File: src/rtl/zl_rs_encoder_framed.sv
// zl_rs_encoder_framed: framed, shortenable systematic RS encoder that passes the message through and then appends the check symbols
module zl_rs_encoder_framed #(
  parameter int N = 255,
  parameter int K = 239,
  parameter int M = 8,
  parameter logic [M*(N-K)-1:0] G_x = '0,
  parameter int Gf_poly = 285
) (
  input  logic         clk,
  input  logic         rst_n,
  input  logic         data_in_req,
  output logic         data_in_ack,
  input  logic [M-1:0] data_in,
  input  logic         data_in_last,
  output logic         data_out_req,
  input  logic         data_out_ack,
  output logic [M-1:0] data_out,
  output logic         data_out_parity,
  output logic         data_out_last,
  output logic         len_err
);
  localparam int P = N - K;
  localparam logic [M-1:0] poly_lo = M'(Gf_poly);
  typedef enum logic {MSG, PAR} state_t;
  state_t state, next_state;
  logic [M-1:0] sym_cnt, par_cnt, fb;
  logic [P-1:0][M-1:0] r, r_nxt;
  logic in_xfer, out_xfer, sym_last, par_last, step;
  function automatic logic [M-1:0] gf_mul(input logic [M-1:0] a, input logic [M-1:0] b);
    logic [M-1:0] p, x;
    p = '0;
    x = a;
    for (int j = 0; j < M; j++) begin
      p = b[j] ? p ^ x : p;
      x = x[M-1] ? (x << 1) ^ poly_lo : x << 1;
    end
    return p;
  endfunction
  assign in_xfer = data_in_req & data_in_ack;
  assign out_xfer = data_out_req & data_out_ack;
  assign sym_last = sym_cnt == M'(K - 1);
  assign par_last = par_cnt == M'(P - 1);
  assign fb = r[P-1] ^ data_in;
  assign step = state == MSG ? in_xfer : out_xfer;
  for (genvar i = 0; i < P; i++) begin : g_r
    logic [M-1:0] prev;
    if (i == 0) begin : g_lo
      assign prev = '0;
    end else begin : g_hi
      assign prev = r[i-1];
    end
    assign r_nxt[i] = state == MSG ? prev ^ gf_mul(fb, G_x[M*(i+1)-1 -: M]) : prev;
  end
  // state register
  always_ff @(posedge clk or negedge rst_n)
    if (!rst_n) state <= MSG;
    else state <= next_state;
  // frame ends on last or on the K-th symbol; parity phase ends after P output transfers
  always_comb
    next_state = state == MSG ? ((in_xfer && (data_in_last || sym_last)) ? PAR : MSG)
                              : ((out_xfer && par_last) ? MSG : PAR);
  // message pass-through in MSG, check register head in PAR with input held off
  always_comb begin
    data_in_ack = state == MSG && data_out_ack;
    data_out_req = state == PAR || data_in_req;
    data_out = state == PAR ? r[P-1] : data_in;
    data_out_parity = state == PAR;
    data_out_last = state == PAR && par_last;
  end
  // LFSR division in MSG, plain shift-out in PAR; counters wrap at frame boundaries
  always_ff @(posedge clk or negedge rst_n)
    if (!rst_n) begin
      r <= '0;
      sym_cnt <= '0;
      par_cnt <= '0;
      len_err <= 1'b0;
    end else begin
      len_err <= state == MSG && in_xfer && sym_last && !data_in_last;
      if (step) r <= r_nxt;
      if (state == MSG && in_xfer) sym_cnt <= next_state == PAR ? '0 : sym_cnt + 1'b1;
      if (state == PAR && out_xfer) par_cnt <= par_last ? '0 : par_cnt + 1'b1;
    end
endmodule
File: config.mk
export PLATFORM = ihp-sg13g2
export DESIGN_NAME = zl_rs_encoder_framed
export DESIGN_NICKNAME = d
export VERILOG_FILES = /design/src/rtl/zl_rs_encoder_framed.sv
export SDC_FILE = /design/constraint.sdc
export NUM_CORES = 1
export LEC_CHECK = 0
export BUFFER_PORTS_ARGS = -buffer_cell sg13g2_buf_2
export CAP_MARGIN = 15
export CORE_AREA = 18 18 81 84
export DETAILED_ROUTE_END_ITERATION = 7
export DIE_AREA = 0 0 99 102
export PLACE_DENSITY = 0.67
export REMOVE_ABC_BUFFERS = 1
export SYNTH_ARGS = -nofsm -noshare
export SYNTH_HDL_FRONTEND = slang
export SYNTH_SLANG_ARGS = --single-unit
File: constraint.sdc
create_clock -name clk -period 1.5 [get_ports clk]
set_input_delay 0.3 -clock clk [delete_from_list [all_inputs] [get_ports clk]]
set_output_delay 0.3 -clock clk [all_outputs]
set_load 0.03 [all_outputs]
# Word level (Yosys, flattened, before mapping)
# Cells that the tools add are included.
# word_totals
register_bits,18
out_inout_bits,13
# op_classes
addsub,2
n_eq_ne,2
muxes,6
n_bitwise,3
n_reduce_logical,11
# ops
op,count
$mux 8,3
$add 8x1->8 const B,2
$eq 8x4->1 const B,1
$eq 8x8->1 const B,1
$logic_and 1x1->1,8
$mux 1,3
$and 1x1->1,2
$logic_or 1x1->1,2
$logic_not 1->1,1
$not 1->1,1

# Depth between registers and ports, before layout
# Gate-level depths: netlist of the first run.
# depth
word_depth,7
depth_mapped,5
ltp_nobuf,4

# Worst setup path after synthesis of the first run
# Ideal clock, no wire load.
# synth_path
path_kind,flip-flop to flip-flop
from,register state (netlist: data_out_parity)
to,register sym_cnt[6]
setup_ps,127
t_arrival_ps,858
path_slack_ps,515
stages_incl_launch_ff,6
path_buffers,1
period_less_slack_ps,985
path_cell_list,dfrbpq_1 -> nand3b_1 -> buf_4 -> nor4_2 -> a21o_1 -> a21oi_1
# synth_between
elab_chain_cells,7
word_cells_on_any_way,12
# synth_lines
item,line_no,rtl
"start, declared",25,"state_t state, next_state;"
"start signal, assigned",57,else state <= next_state;
$not 1->1,--,
$logic_and 1x1->1,64,data_in_ack = state == MSG && data_out_ack;
$and 1x1->1,39,assign in_xfer = data_in_req & data_in_ack;
$logic_and 1x1->1,60,next_state = state == MSG ? ((in_xfer && (data_in_last || sym_last)) ? PAR : MSG)
$mux 1 (2 in a row),60,
$mux 8,80,if (state == MSG && in_xfer) sym_cnt <= next_state == PAR ? '0 : sym_cnt + 1'b1;
"end signal, assigned",80,
"end, declared",26,"logic [M-1:0] sym_cnt, par_cnt, fb;"
# Several ways; a longest one is shown, not always the timed one.
# A chain may end at the register's enable or synchronous reset.

# Worst setup path in the final report of the first run
# layout_path
from,register par_cnt[2]
to,output data_out_last
# layout_between
elab_chain_cells,2
# layout_lines
item,line_no,rtl
"start, declared",26,
"start signal, assigned",81,if (state == PAR && out_xfer) par_cnt <= par_last ? '0 : par_cnt + 1'b1;
$eq 8x4->1,42,assign par_last = par_cnt == M'(P - 1);
$logic_and 1x1->1,68,data_out_last = state == PAR && par_last;
"end, declared",19,"output logic data_out_last,"
# Every way passes these cells.

==> run metrics, run 1 <==
run status=completed; net total in the final layout=around 140; cell internal power dissipation=~1.0 mW; crit path kind=reg2out; portion of synthesized cell area occupied by the leading cell type=53.5%; count of port buffers added during placement=25; number of standard cells after synthesis=between 90 and 100; CTS clock-pin slew for the worst setup and hold paths=around 60 ps; fraction of final layout cells sized beyond drive strength 1=between 20% and 30%; placed cell count=between 100 and 150; Core Footprint=about 4000 µm²; HPWL reported at the end of detailed placement=around 2.5 mm; most instantiated flip-flop cell in the synthesis netlist=dfrbpq_1; unrepaired setup endpoints after global routing=false; Crit Reg-Reg Endpoint=par_cnt[7]$_DFFE_PN0P_; final max-slew violation count=0; Area contributors post-synth=dfrbpq_1 (54%), xnor2_1 (11%), nor2_1 (4.8%); Hold Path Origin=data_in_last; mapped cell area=1650 µm²; Hold Violations, Final=0; wire length per cell after detailed routing=around 23 µm; Gate power share=about a quarter; fraction of power consumed by the clock network=12.3%; Yosys cell types=25; antenna violations before repair=0; number of global-route vias before repair=approximately 760; end of the worst hold path=len_err$_DFF_PN0_; Initial DRC Count=55; post-synthesis sequential element count=18; Slew @ Worst Pin=between 200 and 250 ps; final instance count without filler cells=about 130; clock tree from TritonCTS=built; count of yosys warnings during synthesis=1; H-tree levels=2; setup_tns=0 ps; CTS buffer count=5; routed vias=~710; clock insertion delay at the later pin of the skew report=190 ps; sequential element share of the synthesized area=53.5%; number of diodes added for antenna fixing=0; worst setup skew after layout=roughly 9.6 ps; CTS Hold Bufs=0; Metal4 WL=~88 µm; pre-CTS setup slack=between 300 and 400 ps; worst slew margin relative to its limit=91.2%; die extent in x=a little under 100 µm; sum of overflow across all layers after global routing=0; largest fanout on the critical path=3; total wirelength of the detailed-routed design=between 2 and 3 mm; maximum number of buffers from clock root to sink=2; area occupied by multi-input gates=about 700 µm²; most common cell after layout, fill and taps aside=buf_2; die span in y=102 µm; sequential standard cell area=between 800 and 900 µm²; Metal3 Routed Length=1.31 mm; Metal3 Track Usage GR=approximately 7.4%; Hold Path Depth=2; length of routed wiring on Metal2=roughly 1.6 mm; layer with the highest usage after global routing=Metal2; power per cell area=between 700 and 800 nW/µm²; Post-CTS Resized=0; relative contribution of sequential cells to total power=roughly three fifths; Fillers=~240; io pins=26; signed area change from the synthesized netlist to the final layout=18.5%; data required time of the critical path=between 1000 and 1500 ps; synthesized-area fraction occupied by xor and xnor cells=approximately 12%; post-route clock period utilization=roughly 86%; final weighted congestion in routability-driven placement=roughly 0.60; Post-Syn Area per Cell=around 17 µm²; final setup margin=around 210 ps; commonest non-fill, non-tap cells in the layout=buf_2 (30), dfrbpq_1 (18), xnor2_1 (13); Max-Cap Viols=0; share of synthesized area spent on multiplexers=0%; post-route minimum period=around 1300 ps; number of tap cells inserted=0; Reg2Reg Launch Point=data_out_parity$_DFF_PN0_; critical path data arrival time=a little under 1000 ps; post-detailed-route count of antenna-violating nets=0; Metal2 global-route usage=around an eighth; CP Capture Type=output pin; maximum number of pins on one net before global-route repair=9; Lkg Pwr=around 140 nW; switching share of power=~28%; Reg2Reg Depth=5; reg2reg setup slack=350 ps; count of standard-cell rows=17; Die Footprint=10,100 µm²; dominant cell type by area after synthesis=dfrbpq_1; clock root buffer=buf_2; VDD IR-drop max=between 4 and 5 mV; combinational family with the most area after synthesis=simple AND/OR/NAND/NOR gates; compound-cell area share of the yosys netlist=between 4 and 5%; Critical Path Start Type=register; Starting Density=about 41%; mean number of vias per cell=between 5 and 6; global-route wire length before repair=a little under 5 mm; Fmax=776 MHz; clock sink count=18; Worst Hold Class=in2reg; fraction of the mapped netlist area in simple logic gates=26.1%; number of setup violations in the final report=0; DRC violation count after routing=0; global-route track usage on Metal4=0%; GRT Util Overall=4.71%; number of iterations in the first detailed-routing pass=4; Net Sw Power=~0.39 mW; Post-CTS Setup Bufs=0; max-fanout violation count=0
## power groups by stage
stage	Combinational (mW)	Sequential, mW	Clock (mW)
final	0.371	0.880	0.175
after CTS	0.374	0.878	0.183
after global routing	0.408	0.891	0.203
after global placement	0.357	0.884	0
after floorplan	0.218	0.900	0
after detailed placement	0.371	0.890	0
## sequential cells by signal (all words and copies together), names as in the netlist
| register | cells |
|---|---|
| data_out_parity | 1 |
| sym_cnt | 8 |
| par_cnt | 8 |
| len_err | 1 |
## cell families after synthesis
logic type	Yosys count
simple gates	47
flops	18
xor+xnor	14
buf+inv	10
compound gates	6
## per-layer routing
layer | vias up | part of all wire, %
Metal5 | - | 0
Metal2 | 299 | 53
Metal1 | 392 | -
Metal3 | 14 | 44
Metal4 | 0 | 2.9
## critical path, cell delays in order, from the launching register on
cell and delay [ps]:
dfrbpq_1 210, nand3_1 140, nor4_1 210, and2_1 130, buf_2 110
## synth_stat cells (all sizes together), types with 3 or more instances
library cell	number
dfrbpq	18
xnor2	13
nor2	11
inv	8
nand2	8
nor2b	8
nand3	4
nand4	3
nor3	3
nor4	3
## metrics by stage
| step | hold slack, ps | instance area (µm²) | util, % | total power, mW |
|---|---|---|---|---|
| 6_report | 243 | 1950 | 48.7 | 1.43 |
| 5_1_grt | 219 | 1950 | 48.7 | 1.50 |
| 3_5_place_dp | 275 | 1900 | 47.3 | 1.26 |
| 3_3_place_gp | 268 | 1900 | 47.3 | 1.24 |
| 4_1_cts | 233 | 1950 | 48.7 | 1.44 |
| 2_1_floorplan | 256 | 1630 | - | 1.12 |
## final cells by class
| cell class | count | area share [%] |
|---|---|---|
| Sequential cell | 18 | 45.2 |
| Multi-Input combinational cell | 67 | 35.9 |
| Timing Repair Buffer | 31 | 13.8 |
| Clock buffer | 5 | 2.32 |
| Inverter | 8 | 2.23 |
| Clock inverter | 2 | 0.558 |
## worst max-delay path by stage
| stage | start | end | cells after the start |
|---|---|---|---|
| 2_1_floorplan | data_out_parity$_DFF_PN0_ | sym_cnt[6]$_DFFE_PN0P_ | 4 |
| 3_3_place_gp | data_out_ack | sym_cnt[4]$_DFFE_PN0P_ | 6 |
| 6_report | par_cnt[2]$_DFFE_PN0P_ | data_out_last | 4 |
| 5_1_grt | par_cnt[2]$_DFFE_PN0P_ | data_out_last | 4 |
| 3_5_place_dp | data_out_ack | sym_cnt[4]$_DFFE_PN0P_ | 6 |
| 4_1_cts | par_cnt[5]$_DFFE_PN0P_ | data_out_last | 4 |
(Power assumes the default switching activity.)
==> inputs of run 2 (changes only) <==
--- a/config.mk
+++ b/config.mk
@@ -10,7 +10,7 @@
 export CORE_AREA = 18 18 81 84
 export DETAILED_ROUTE_END_ITERATION = 7
 export DIE_AREA = 0 0 99 102
-export PLACE_DENSITY = 0.67
+export PLACE_DENSITY_LB_ADDON = 0.25
 export REMOVE_ABC_BUFFERS = 1
 export SYNTH_ARGS = -nofsm -noshare
 export SYNTH_HDL_FRONTEND = slang
==> run 2 against run 1 <==
Effect of this change: clock-buffer cell count unchanged; sequential share of layout area unchanged; final cell count unchanged; largest cell class unchanged; die area unchanged; critical endpoint unchanged; sequential power about the same; clock power increased by 5%; largest power group unchanged; non-clock buffer count unchanged; worst hold slack got worse by 1.5 ps; power decreased by 0.26%; register-to-register slack improved by 50 ps.
==> run metrics, run 2 (synthesis gave the netlist of run 1 again) <==
routed vias=726 (was 705); Die Footprint=10,100 µm² (unchanged); CP Capture Type=output pin (unchanged); die extent in x=99 µm (unchanged); wire length per cell after detailed routing=21.9 µm (was 22.9 µm); most common cell after layout, fill and taps aside=buf_2 (unchanged); die span in y=102 µm (unchanged); H-tree levels=2 (unchanged); post-route minimum period=1320 ps (was 1290 ps); final weighted congestion in routability-driven placement=0.598 (was 0.604); largest registers=par_cnt (8), sym_cnt (8) (unchanged); post-detailed-route count of antenna-violating nets=0 (unchanged); VDD IR-drop max=3.85 mV (was 4.36 mV); worst setup skew after layout=8.37 ps (was 9.60 ps); number of diodes added for antenna fixing=0 (unchanged); number of global-route vias before repair=760 (was 763); Fmax=759 MHz (was 776 MHz); count of port buffers added during placement=25 (unchanged); data required time of the critical path=1200 ps (about the same); Lkg Pwr=135 nW (was 136 nW); worst slew margin relative to its limit=89.7% (was 91.2%); io pins=26 (unchanged); mean number of vias per cell=5.54 (was 5.38); HPWL reported at the end of detailed placement=2.30 mm (was 2.45 mm); Initial DRC Count=27 (was 55); post-route clock period utilization=87.9% (was 86.0%); max-fanout violation count=0 (unchanged); critical path data arrival time=1020 ps (was 990 ps); CTS Hold Bufs=0 (unchanged); Hold Violations, Final=0 (unchanged); Critical Path Start Type=register (unchanged); count of standard-cell rows=17 (unchanged); global-route wire length before repair=4.59 mm (was 4.98 mm); maximum number of buffers from clock root to sink=2 (unchanged); number of setup violations in the final report=0 (unchanged); clock sink count=18 (unchanged); run status=completed (unchanged); commonest non-fill, non-tap cells in the layout=buf_2 (30), dfrbpq_1 (18), xnor2_1 (13) (unchanged); Max-Cap Viols=0 (unchanged); final max-slew violation count=0 (unchanged); clock tree from TritonCTS=built (unchanged); Post-CTS Setup Bufs=0 (unchanged); setup_tns=0 ps (unchanged); clock root buffer=buf_2 (unchanged); signed area change from the synthesized netlist to the final layout=18.5% (unchanged); clock insertion delay at the later pin of the skew report=200 ps (was 190 ps); largest fanout on the critical path=3 (unchanged); Hold Slack=241 ps (was 243 ps); unrepaired setup endpoints after global routing=false (unchanged); Core Footprint=4010 µm² (unchanged); Starting Density=41.1% (unchanged); number of tap cells inserted=0 (unchanged); net total in the final layout=144 (unchanged); crit path kind=reg2out (unchanged); CTS clock-pin slew for the worst setup and hold paths=60 ps (about the same); number of iterations in the first detailed-routing pass=4 (unchanged); Worst Hold Class=in2reg (unchanged); sum of overflow across all layers after global routing=0 (unchanged); CTS buffer count=5 (unchanged); fraction of final layout cells sized beyond drive strength 1=25.2% (unchanged); Post-CTS Resized=0 (unchanged); Slew @ Worst Pin=257 ps (was 221 ps); antenna violations before repair=0 (unchanged); total wirelength of the detailed-routed design=2.88 mm (was 3.00 mm); DRC violation count after routing=0 (unchanged); GRT Util Overall=4.39% (was 4.71%); power per cell area=728 nW/µm² (was 730 nW/µm²); maximum number of pins on one net before global-route repair=9 (unchanged); Fillers=246 (was 244)
## run 2: cell counts in the layout (fill, tap and decap cells not counted)
No cell type changed its count.
## run 2: per-layer routing
layer   part of all wire [%]  wire length, µm  track usage (%)  vias up
Metal1                     -                -                -      393
Metal2                    51             1480             10.7      328
Metal3                    48             1370             7.21        5
Metal4                  0.73               21                0        0
Metal5                     0                0                0        -
## run 2: power breakdown
group | switching [mW] | internal [mW] | total (mW)
registers | 0.0680 | 0.811 | 0.879
logic | 0.209 | 0.151 | 0.359
clock network | 0.113 | 0.0703 | 0.183
total | 0.389 | 1.03 | 1.42
## run 2: final timing paths
path	startpoint	slack, ps	end	cells past startpoint
max	par_cnt[2]$_DFFE_PN0P_	180	data_out_last	4
min	data_in_last	240	len_err$_DFF_PN0_	2
max reg2reg	data_out_parity$_DFF_PN0_	400	sym_cnt[4]$_DFFE_PN0P_	5
min reg2reg	par_cnt[3]$_DFFE_PN0P_	280	par_cnt[3]$_DFFE_PN0P_	1
max in group asynchronous	rst_n	920	par_cnt[0]$_DFFE_PN0P_	2
min in group asynchronous	rst_n	280	sym_cnt[3]$_DFFE_PN0P_	1
## run 2: per-stage QoR
step | instances | worst slack (ps) | power, mW | area [µm²] | utilization, %
after floorplan | 93 | 315 | 1.12 | 1630 | -
after global placement | 124 | 345 | 1.24 | 1900 | 47.3
after detailed placement | 124 | 266 | 1.25 | 1900 | 47.3
after CTS | 131 | 169 | 1.43 | 1950 | 48.7
after global routing | 131 | 76.8 | 1.49 | 1950 | 48.7
final | 131 | 182 | 1.42 | 1950 | 48.7
## run 2: cell type report
cell class	count	area (µm²)	area share, %
repair buffers	31	270	13.8
multi-input cells	67	700	35.9
flip-flops and latches	18	882	45.2
clock buffers	5	45.4	2.32
inverters	8	43.5	2.23
clock inverters	2	10.9	0.558
## run 2: worst max-delay path, stage by stage (launching register included)
cell      delay [ps]
dfrbpq_1         220
nand3_1          140
nor4_1           210
and2_1           140
buf_2            110
==> inputs of run 3 (changes only) <==
==> constraint.sdc (replaced) <==
create_clock -name clk -period 1.5 [get_ports clk]
set_input_delay 0.075 -clock clk [delete_from_list [all_inputs] [get_ports clk]]
set_output_delay 0.075 -clock clk [all_outputs]
set_load 0.03 [all_outputs]
==> run 3 against run 2 <==
Effect of this change: clock power is 3% lower; wire length rose by 1.1%; flip-flop and latch count unchanged; sequential power decreased by 0.5%; combinational power is 2% higher; maximum frequency up 15%; critical path type unchanged; critical endpoint unchanged; highest routed layer unchanged.
==> run metrics, run 3 (synthesis gave the netlist of run 1 again) <==
Starting Density=41.1% (unchanged); fraction of power consumed by the clock network=12.6% (was 12.9%); count of port buffers added during placement=25 (unchanged); Max-Cap Viols=0 (unchanged); clock root buffer=buf_2 (unchanged); final setup margin=351 ps (was 182 ps); maximum number of buffers from clock root to sink=2 (unchanged); antenna violations before repair=0 (unchanged); largest registers=par_cnt (8), sym_cnt (8) (unchanged); Fillers=255 (was 246); post-route clock period utilization=76.6% (was 87.9%); Slowest Stage Delay on Critical Path=240 ps (was 220 ps); final instance count without filler cells=130 (was 131); GRT Util Overall=4.37% (was 4.39%); number of global-route vias before repair=704 (was 760); critical path data arrival time=1070 ps (was 1020 ps); die extent in x=99 µm (unchanged); signed area change from the synthesized netlist to the final layout=18.1% (was 18.5%); relative contribution of sequential cells to total power=61.7% (was 61.8%); Post-CTS Setup Bufs=0 (unchanged); max-fanout violation count=0 (unchanged); number of tap cells inserted=0 (unchanged); Worst Hold Class=in2reg (unchanged); routed vias=712 (was 726); worst setup skew after layout=10.8 ps (was 8.37 ps); number of diodes added for antenna fixing=0 (unchanged); final weighted congestion in routability-driven placement=0.589 (was 0.598); commonest non-fill, non-tap cells in the layout=buf_2 (30), dfrbpq_1 (18), xnor2_1 (13) (unchanged); H-tree levels=2 (unchanged); worst slew margin relative to its limit=86.6% (was 89.7%); data required time of the critical path=1420 ps (was 1200 ps); clock insertion delay at the later pin of the skew report=200 ps (about the same); io pins=26 (unchanged); Core Footprint=4010 µm² (unchanged); placed cell count=123 (was 124); worst-path cell chain=nand3_1 -> nor4_1 -> and2_1 -> buf_2 (unchanged); Hold Slack=18.0 ps (was 241 ps); mean number of vias per cell=5.48 (was 5.54); power per cell area=730 nW/µm² (was 728 nW/µm²); DRC violation count after routing=0 (unchanged); net total in the final layout=143 (was 144); Critical Path Start Type=register (unchanged); unrepaired setup endpoints after global routing=false (unchanged); maximum number of pins on one net before global-route repair=9 (unchanged); count of standard-cell rows=17 (unchanged); Die Footprint=10,100 µm² (unchanged); post-detailed-route count of antenna-violating nets=0 (unchanged); fraction of final layout cells sized beyond drive strength 1=25.4% (was 25.2%); switching share of power=27.3% (was 27.4%); Gate power share=25.8% (was 25.3%); CTS Hold Bufs=0 (unchanged); final max-slew violation count=0 (unchanged); setup_tns=0 ps (unchanged); HPWL reported at the end of detailed placement=2.29 mm (was 2.30 mm); most common cell after layout, fill and taps aside=buf_2 (unchanged); cell internal power dissipation=1.03 mW (about the same); slowest library cell on the worst path=nor4_1 (was dfrbpq_1); die span in y=102 µm (unchanged); VDD IR-drop max=3.15 mV (was 3.85 mV); CTS clock-pin slew for the worst setup and hold paths=70 ps (was 60 ps); Slew @ Worst Pin=336 ps (was 257 ps); CP Capture Type=output pin (unchanged); largest fanout on the critical path=3 (unchanged); number of iterations in the first detailed-routing pass=3 (was 4); clock sink count=18 (unchanged); Post-CTS Resized=0 (unchanged); global-route wire length before repair=4.60 mm (was 4.59 mm); post-route minimum period=1150 ps (was 1320 ps); Fmax=870 MHz (was 759 MHz); Net Sw Power=0.387 mW (was 0.389 mW); CTS buffer count=5 (unchanged); Initial DRC Count=22 (was 27); wire length per cell after detailed routing=22.4 µm (was 21.9 µm); Hold Violations, Final=0 (unchanged); Lkg Pwr=135 nW (about the same); pre-CTS setup slack=398 ps (was 266 ps); total wirelength of the detailed-routed design=2.91 mm (was 2.88 mm); clock tree from TritonCTS=built (unchanged); run status=completed (unchanged); sum of overflow across all layers after global routing=0 (unchanged); crit path kind=reg2out (unchanged); number of setup violations in the final report=0 (unchanged)
## run 3: power groups by stage
| stage | clock network (mW) | logic (mW) | registers (mW) |
|---|---|---|---|
| global placement | 0 | 0.357 | 0.882 |
| CTS | 0.181 | 0.369 | 0.876 |
| global route | 0.202 | 0.397 | 0.888 |
| detailed placement | 0 | 0.368 | 0.883 |
| finish | 0.178 | 0.366 | 0.875 |
| floorplan | 0 | 0.218 | 0.900 |
## run 3: cell type report
class                      instances  area, µm²  share of cell area [%]
multi-input combinational         67        700                    36.0
clock inverter                     2       10.9                   0.560
timing repair buffer              30        263                    13.5
clock buffer                       5       45.4                    2.33
inverter                           8       43.5                    2.24
sequential                        18        882                    45.3
## run 3: worst paths after layout
check	from	end	slack (ps)	depth (start not counted)
setup / recovery	par_cnt[2]$_DFFE_PN0P_	data_out_last	350	4
hold / removal	data_in_last	len_err$_DFF_PN0_	20	2
max in group asynchronous	rst_n	par_cnt[7]$_DFFE_PN0P_	1120	2
setup reg to reg	data_out_parity$_DFF_PN0_	par_cnt[7]$_DFFE_PN0P_	390	5
hold reg to reg	par_cnt[7]$_DFFE_PN0P_	par_cnt[7]$_DFFE_PN0P_	290	1
min in group asynchronous	rst_n	par_cnt[0]$_DFFE_PN0P_	120	1
## run 3: critical path: cells and delay by family, from the launching register on
family,cells,cell delay [ps]
AND/OR/NAND/NOR,3,530
flip-flops,1,220
buffers and inverters,1,110
## run 3: per-stage QoR
| step | power (mW) | area (µm²) | util, % |
|---|---|---|---|
| floorplan | 1.12 | 1630 | - |
| global placement | 1.24 | 1890 | 47.1 |
| detailed placement | 1.25 | 1890 | 47.1 |
| CTS | 1.43 | 1950 | 48.5 |
| global route | 1.49 | 1950 | 48.5 |
| finish | 1.42 | 1950 | 48.5 |
## run 3: routing by layer
metal / wire length (µm) / GRT usage (%) / part of all wire (%) / up-vias
Metal1: - / - / - / 392
Metal2: 1560 / 11.5 / 54 / 314
Metal3: 1290 / 6.50 / 44 / 6
Metal4: 55 / 0 / 1.9 / 0
Metal5: 0 / 0 / 0 / -
